$ cat src/rtl/bcd_complementer_seq_if.sv
// Operand/result bundle for the sequential BCD complementer.
// The requester raises start with mode/bcd_in while busy=0; done pulses once when result is valid.
interface bcd_complementer_seq_if #(
    parameter int DIGITS = 4
);
    logic                  start;
    logic [1:0]            mode;
    logic [4*DIGITS-1:0]   bcd_in;
    logic                  busy;
    logic                  done;
    logic [4*DIGITS-1:0]   result;
    logic                  carry_out;
    logic                  invalid;
    logic [1:0]            dbg_state;

    modport master (
        output start, mode, bcd_in,
        input  busy, done, result, carry_out, invalid, dbg_state
    );

    modport slave (
        input  start, mode, bcd_in,
        output busy, done, result, carry_out, invalid, dbg_state
    );
endinterface

$ cat src/rtl/bcd_complementer_seq.sv
// Digit-serial pass / nines' / tens' complementer for packed BCD, LSD first.
// Handshake: start is taken only when busy=0; result/invalid/carry_out are final when done=1.
module bcd_complementer_seq #(
    parameter int DIGITS = 4
) (
    input logic                    clk,
    input logic                    rst_n,
    bcd_complementer_seq_if.slave  bus
);
    localparam int W  = 4 * DIGITS;
    localparam int IW = (DIGITS > 1) ? $clog2(DIGITS) : 1;

    typedef enum logic [1:0] {IDLE = 2'd0, RUN = 2'd1, DONE = 2'd2} state_t;

    state_t         state;
    logic [W-1:0]   operand_q;
    logic [1:0]     mode_q;
    logic [IW-1:0]  idx;
    logic           carry_q;
    logic [W-1:0]   result_q;
    logic           invalid_q;
    logic           carry_out_q;
    logic           done_q;

    logic [3:0]     d;
    logic [3:0]     nine;
    logic [3:0]     s;
    logic [3:0]     out;
    logic           carry_n;
    logic           bad;
    logic           last;

    assign d    = operand_q[4*int'(idx) +: 4];
    assign nine = 4'd9 - d;
    assign s    = nine + {3'b000, carry_q};
    assign bad  = (d > 4'd9);
    assign last = (idx == IW'(DIGITS - 1));

    always_comb begin
        out     = d;
        carry_n = carry_q;
        case (mode_q)
            2'b01: out = nine;
            2'b10: begin
                if (s == 4'd10) begin
                    out     = 4'd0;
                    carry_n = 1'b1;
                end else begin
                    out     = s;
                    carry_n = 1'b0;
                end
            end
            default: out = d;
        endcase
        // Out-of-range digits poison the complement modes but pass through untouched.
        if (bad && (mode_q == 2'b01 || mode_q == 2'b10)) begin
            out     = 4'd0;
            carry_n = 1'b0;
        end
    end

    always_ff @(posedge clk or negedge rst_n) begin
        if (!rst_n) begin
            state       <= IDLE;
            operand_q   <= '0;
            mode_q      <= 2'b00;
            idx         <= '0;
            carry_q     <= 1'b0;
            result_q    <= '0;
            invalid_q   <= 1'b0;
            carry_out_q <= 1'b0;
            done_q      <= 1'b0;
        end else begin
            case (state)
                IDLE: begin
                    done_q <= 1'b0;
                    if (bus.start) begin
                        state       <= RUN;
                        operand_q   <= bus.bcd_in;
                        mode_q      <= bus.mode;
                        idx         <= '0;
                        carry_q     <= (bus.mode == 2'b10);
                        result_q    <= '0;
                        invalid_q   <= 1'b0;
                        carry_out_q <= 1'b0;
                    end
                end
                RUN: begin
                    result_q[4*int'(idx) +: 4] <= out;
                    carry_q <= carry_n;
                    if (bad) invalid_q <= 1'b1;
                    if (last) begin
                        state       <= DONE;
                        done_q      <= 1'b1;
                        carry_out_q <= (mode_q == 2'b10) ? carry_n : 1'b0;
                    end else begin
                        idx <= idx + 1'b1;
                    end
                end
                DONE: begin
                    state  <= IDLE;
                    done_q <= 1'b0;
                end
                default: begin
                    state  <= IDLE;
                    done_q <= 1'b0;
                end
            endcase
        end
    end

    assign bus.busy      = (state != IDLE);
    assign bus.done      = done_q;
    assign bus.result    = result_q;
    assign bus.carry_out = carry_out_q;
    assign bus.invalid   = invalid_q;
    assign bus.dbg_state = state;
endmodule

$ cat src/flat_wrapper.sv
// flat-port wrapper written by rule: the top's interface ports become plain ports
module bcd_complementer_seq_flat 
#(
    parameter int DIGITS = 4
)
  (clk, rst_n, bus_start, bus_mode, bus_bcd_in, bus_busy, bus_done, bus_result, bus_carry_out, bus_invalid, bus_dbg_state);
  bcd_complementer_seq_if #(.DIGITS(DIGITS)) bus_i ();
  input logic clk;
  input logic rst_n;
  input wire logic [$bits(bus_i.start)-1:0] bus_start;
  input wire logic [$bits(bus_i.mode)-1:0] bus_mode;
  input wire logic [$bits(bus_i.bcd_in)-1:0] bus_bcd_in;
  output wire logic [$bits(bus_i.busy)-1:0] bus_busy;
  output wire logic [$bits(bus_i.done)-1:0] bus_done;
  output wire logic [$bits(bus_i.result)-1:0] bus_result;
  output wire logic [$bits(bus_i.carry_out)-1:0] bus_carry_out;
  output wire logic [$bits(bus_i.invalid)-1:0] bus_invalid;
  output wire logic [$bits(bus_i.dbg_state)-1:0] bus_dbg_state;
  assign bus_i.start = bus_start;
  assign bus_i.mode = bus_mode;
  assign bus_i.bcd_in = bus_bcd_in;
  assign bus_busy = bus_i.busy;
  assign bus_done = bus_i.done;
  assign bus_result = bus_i.result;
  assign bus_carry_out = bus_i.carry_out;
  assign bus_invalid = bus_i.invalid;
  assign bus_dbg_state = bus_i.dbg_state;
  bcd_complementer_seq #(.DIGITS(DIGITS)) u_core (.clk(clk), .rst_n(rst_n), .bus(bus_i));
endmodule
$ cat config.mk
export PLATFORM = ihp-sg13g2
export DESIGN_NAME = bcd_complementer_seq_flat
export DESIGN_NICKNAME = d
export VERILOG_FILES = /design/src/rtl/bcd_complementer_seq_if.sv /design/src/rtl/bcd_complementer_seq.sv /design/src/flat_wrapper.sv
export SDC_FILE = /design/constraint.sdc
export NUM_CORES = 1
export LEC_CHECK = 0
export CAP_MARGIN = 40
export CORE_ASPECT_RATIO = 1.4
export CORE_UTILIZATION = 55
export DETAILED_ROUTE_END_ITERATION = 10
export DONT_BUFFER_PORTS = 1
export PLACE_DENSITY_LB_ADDON = 0.12
export SLEW_MARGIN = 20
export SYNTH_ARGS = -nofsm -noshare
export SYNTH_HDL_FRONTEND = slang
export SYNTH_SLANG_ARGS = --single-unit
$ cat constraint.sdc
create_clock -name clk -period 1.61 [get_ports clk]
set_clock_uncertainty 0.2 [all_clocks]
set_input_delay 0.2415 -clock clk [delete_from_list [all_inputs] [get_ports clk]]
set_output_delay 0.2415 -clock clk [all_outputs]
set_load 0.03 [all_outputs]
[Word level (Yosys, flattened, before mapping)]
Cells that the tools add are included.
Storage, ports and cells
  input port bits: 21
  word-level logic and storage cells: 63
  flip-flop bits (word level): 42
  output and inout bits: 22
Operators by class
  shift-type cells: 3
  reductions and logical operators: 11
  eq/ne operators: 10
  muxes and demuxes: 25
  add/subtract/negate cells: 4
  $lt $le $gt $ge: 1
Operators with widths (count)
  negation 4 -> 33 bit: 1
  variable shift 4 x 33 -> 16 bit (first input constant): 1
  variable part select 4 x 33 -> 16 bit: 1
  one-hot mux 16 bit (2 select lines): 1
  bitwise mux 16 bit: 1
  2-to-1 mux 16 bit: 1
  variable part select 16 x 5 -> 4 bit: 1
  2-to-1 mux 1 bit: 10
  AND reduction 3 bit: 3
  2-to-1 mux 2 bit: 4
  2-to-1 mux 4 bit: 2
  one-hot mux 2 bit (2 select lines): 2
  one-hot mux 4 bit (2 select lines): 1
  == test 2 bit (second input constant): 3
  one-hot mux 1 bit (2 select lines): 3
  AND reduction 2 bit: 3
  adder 4 x 1 -> 4 bit: 1
  == test 2 x 1 -> 1 bit (second input constant): 2
  == test 4 bit (second input constant): 1
  > comparator 4 bit (second input constant): 1
  inequality test 2 x 1 -> 1 bit (second input constant): 2
  inequality test 2 bit (second input constant): 2
  nonzero test 2 bit: 2
  subtractor 4 bit (first input constant): 1
  other kinds (4): 4

[Longest topological paths before layout]
  depth after elaboration: 10
  mapped depth: 9
  mapped depth without buffers: 6

[Worst setup path before layout]
OpenSTA, ideal clock, no wires.
  kind: flip-flop to flip-flop
  start point: register u_core.idx[0]
  end point: register u_core.result_q[11], in the netlist u_core.bus.result[11]
  cell stages (with the launch flop): 8
  arrival: 1182 ps
  path buffers: 1
  required time: 1279 ps
  clock period less this slack: 1512 ps
  setup time: 131 ps
  slack: 98 ps
  path through: dfrbpq_1 -> buf_16 -> mux4_1 -> nor2b_2 -> and2_1 -> a221oi_1 -> a221oi_1 -> o21ai_1
On the way
  word-level cells in the longest chain between the ends: 10
  elaborated cells on any way between the ends: 14
  those cells by class: 3 x add/sub; 1 x order compare; 1 x eq/ne; 3 x shift; 5 x mux; 1 x reduce/logical
RTL lines
  from (decl): line bcd_complementer_seq.sv:18  | logic [IW-1:0] idx;
  from (signal assigned): line bcd_complementer_seq.sv:97  | idx <= idx + 1'b1;
  variable part select 16 x 5 -> 4 bit: line bcd_complementer_seq.sv:33  | assign d = operand_q[4*int'(idx) +: 4];
  subtractor 4 bit: line bcd_complementer_seq.sv:34  | assign nine = 4'd9 - d;
  adder 4 x 1 -> 4 bit: line bcd_complementer_seq.sv:35  | assign s = nine + {3'b000, carry_q};
  == test 4 bit: line bcd_complementer_seq.sv:45  | if (s == 4'd10) begin
  2-to-1 mux 4 bit: line bcd_complementer_seq.sv:45
  one-hot mux 4 bit (2 select lines): line bcd_complementer_seq.sv:42  | case (mode_q)
  2-to-1 mux 4 bit: line bcd_complementer_seq.sv:56  | if (bad && (mode_q == 2'b01 || mode_q == 2'b10)) begin
  variable part select 4 x 33 -> 16 bit: line bcd_complementer_seq.sv:89  | result_q[4*int'(idx) +: 4] <= out;
  bitwise mux 16 bit (*): line bcd_complementer_seq.sv:89
  one-hot mux 16 bit (2 select lines) (*): line bcd_complementer_seq.sv:74  | case (state)
  to (signal, indexed assignment): line bcd_complementer_seq.sv:89
  to (decl): line bcd_complementer_seq.sv:20  | logic [W-1:0] result_q;
Every way passes the cells marked *; elsewhere a longest branch is shown, timed or not.
A chain may end at the register's enable or synchronous reset.

[Worst setup path after layout]
  start point: register u_core.idx[0]
  end point: register u_core.result_q[9], in the netlist u_core.bus.result[9]
The elaborated chain is that of the path after synthesis.

==> flow_metrics.env <==
export IMPL_critPathBufInv=1
export IMPL_endpoint_kind="flop"
export IMPL_grt_pass1_wl_um=10680
export IMPL_final_hold_violation_count=0
export IMPL_synth_avg_cell_area_um2=19.70
export IMPL_ys_types=24
export IMPL_wl_metal2_um=3934
export IMPL_cp_arrival_ns=1.44
export IMPL_design_area_mm2=0.004329
export IMPL_tns_ns=0
export IMPL_power_density_mw_per_mm2=1089
export IMPL_synthCells=188
export IMPL_die_area_mm2=0.01378
export IMPL_worstPathRequired_ns=1.50
export IMPL_hpwlAfterDp_um=5226
export IMPL_cp_cell_sequence="mux4_1 > buf_1 > nor4_1 > o21ai_1 > or2_2 > o21ai_1"
export IMPL_rsz0062_at_grt="yes"
export IMPL_power_mw=4.714
export IMPL_std_cell_rows=25
export IMPL_track_usage_pct=7.297
export IMPL_synth_seq_area_share_pct=55.56
export IMPL_synth_seq_cells=42
export IMPL_fmax_ghz=0.6445
export IMPL_place_ws_ns=-0.1028
export IMPL_cp_start_kind="flop"
export IMPL_worstHoldPathType="input port to asynchronous set/reset pin"
export IMPL_ir_drop_uv=7089
export IMPL_wl_metal4_um=354
export IMPL_ant_nets=0
export IMPL_cpMostUsedCell="o21ai_1"
export IMPL_cts_buffer_depth=2
export IMPL_clk_latency_ns=0.23
export IMPL_slowest_delay_ns=0.30
export IMPL_p_leak_nw=167.7
export IMPL_cts_made_buffers=9
export IMPL_wl_metal3_um=2658
export IMPL_cp_max_fo=5
export IMPL_syn_num_nets=209
export IMPL_vias_per_cell=6.603
export IMPL_slew_viol_final=0
export IMPL_die_y_um=132.1
export IMPL_nets=259
export IMPL_ios=43
export IMPL_place_inst=197
export IMPL_layout_commonest_cell="dfrbpq_1"
export IMPL_drc=0
export IMPL_grt_pass1_vias=1535
export IMPL_grt_start_max_net_pins=43
export IMPL_path_clk_slew_ns=0.05
export IMPL_gp_congestion=0.5244
export IMPL_portBuffers=0
export IMPL_setup_viol=0
export IMPL_synth_area_mm2=0.003703
export IMPL_layout_drive_gt1_share_pct=8.264
export IMPL_syn2layout_area_growth_pct=16.90
export IMPL_grt_overflow=0
export IMPL_die_w_um=104.4
export IMPL_fin_crit_ns=1.551
export IMPL_crit_type="flop to flop"
export IMPL_worst_pin_slew_ns=0.2945
export IMPL_antenna_found_initial=0
export IMPL_root_buffer="buf_4"
export IMPL_outcome="complete, but fails checks"
export IMPL_yosysWarnings=1
export IMPL_fin_ws_ns=0.05852
export IMPL_tritoncts="built"
export IMPL_drt_pass1_iterations=4
export IMPL_violations="fanout limit"
export IMPL_drv_cap=0
export IMPL_core_area_mm2=0.006486
export IMPL_instances_no_fill=242
export IMPL_fin_util_pct=66.74
export IMPL_clock_sinks=42
export IMPL_post_route_period_util_pct=96.37
export IMPL_initialDrtViolationCount=142
export IMPL_drt_total_wl_um=6948
export IMPL_synth_flop_cell="dfrbpq_1"
export IMPL_wl_per_cell_um=28.71
export IMPL_hold_worst_slack_ns=0.03284
export IMPL_cp_top_family="simple AND/OR/NAND/NOR gates"
export IMPL_drv_fanout=1
export IMPL_relSlewSlack_pct=88.25
export IMPL_diodes=0
export IMPL_fill_cells=292
export IMPL_cts_max_level=3
export IMPL_slowest_stage="mux4_1"
export IMPL_initial_utilization_pct=57.09
export IMPL_tap_cells=0
export IMPL_place_area_mm2=0.003718
export IMPL_layout_common_cells="dfrbpq_1, o21ai_1, buf_1"
export IMPL_routed_via_count=1598
-- timing repair --
item,in CTS,in global routing
setup buffers,5,6
gates resized for setup,1,5
endpoints found under the setup margin,18,18
pin swaps,1,7
hold buffers,18,1
hold endpoints to repair,60,42
-- area by class of cell --
cell class | count | area [µm²] | area share [%]
clock inverter | 6 | 32.66 | 0.7544
clock buffer | 9 | 130.6 | 3.018
timing repair buffer | 50 | 595.1 | 13.75
sequential | 42 | 2059 | 47.57
inverter | 7 | 38.10 | 0.8801
multi-input combinational | 128 | 1473 | 34.03
-- sequential cells by signal, summed over array words and instances (netlist names) --
signal / cells
u_core.bus.done: 1
u_core.bus.result: 16
u_core.idx: 2
u_core.bus.carry_out: 1
u_core.bus.invalid: 1
u_core.mode_q: 2
u_core.operand_q: 16
u_core.carry_q: 1
u_core.bus.dbg_state: 2
-- cell usage after synthesis, types with 3 or more instances --
cell | number | area share, %
a21oi_1 | 6 | 1.5
nand4_1 | 3 | 0.88
buf_1 | 5 | 0.98
inv_1 | 7 | 1.0
o21ai_1 | 28 | 6.9
nand2b_1 | 8 | 2.0
a21o_1 | 3 | 1.0
buf_2 | 3 | 0.73
dfrbpq_1 | 42 | 56
nand3_1 | 15 | 3.7
nand3b_1 | 3 | 1.0
mux2_1 | 19 | 9.3
mux4_1 | 4 | 4.1
a221oi_1 | 4 | 1.6
nor2_1 | 7 | 1.4
and2_1 | 4 | 0.98
nand2_1 | 16 | 3.1
-- final timing paths --
path,cells past startpoint,from,to,slack [ns]
setup reg to reg,6,u_core.idx[0]$_DFFE_PN0P_,u_core.bus.result[9]$_DFFE_PN0P_,0.06
min in group clk,4,bus_mode[1],u_core.carry_q$_DFFE_PN0P_,0.04
setup / recovery,6,u_core.idx[0]$_DFFE_PN0P_,u_core.bus.result[9]$_DFFE_PN0P_,0.06
hold / removal,1,rst_n,u_core.bus.result[15]$_DFFE_PN0P_,0.03
max in group asynchronous,1,rst_n,u_core.carry_q$_DFFE_PN0P_,1.15
hold reg to reg,1,u_core.operand_q[15]$_DFFE_PN0P_,u_core.operand_q[15]$_DFFE_PN0P_,0.13
-- per-layer routing --
metal / global-route usage, % / up-vias / share of wire, %
Metal1: - / 814 / -
Metal2: 20.61 / 727 / 57
Metal3: 9.761 / 57 / 38
Metal4: 0.1746 / 0 / 5.1
Metal5: 0 / - / 0
-- where the power goes --
part / switching [mW] / internal [mW]
Clock: 0.232 / 0.216
Combinational: 0.979 / 0.859
Sequential: 0.384 / 2.04
-- kinds of logic (layout without fill, tap and decap cells) --
kind of cell	Yosys count	after routing	share of synthesized area, %
multiplexers	23	23	13.42
flip-flops	42	42	55.56
XOR/XNOR	1	1	0.3920
AO/OA/AOI/OAI	41	41	10.93
AND/OR/NAND/NOR	63	63	14.94
buffers and inverters	18	72	4.753
Power figures use the tool's default switching activity.
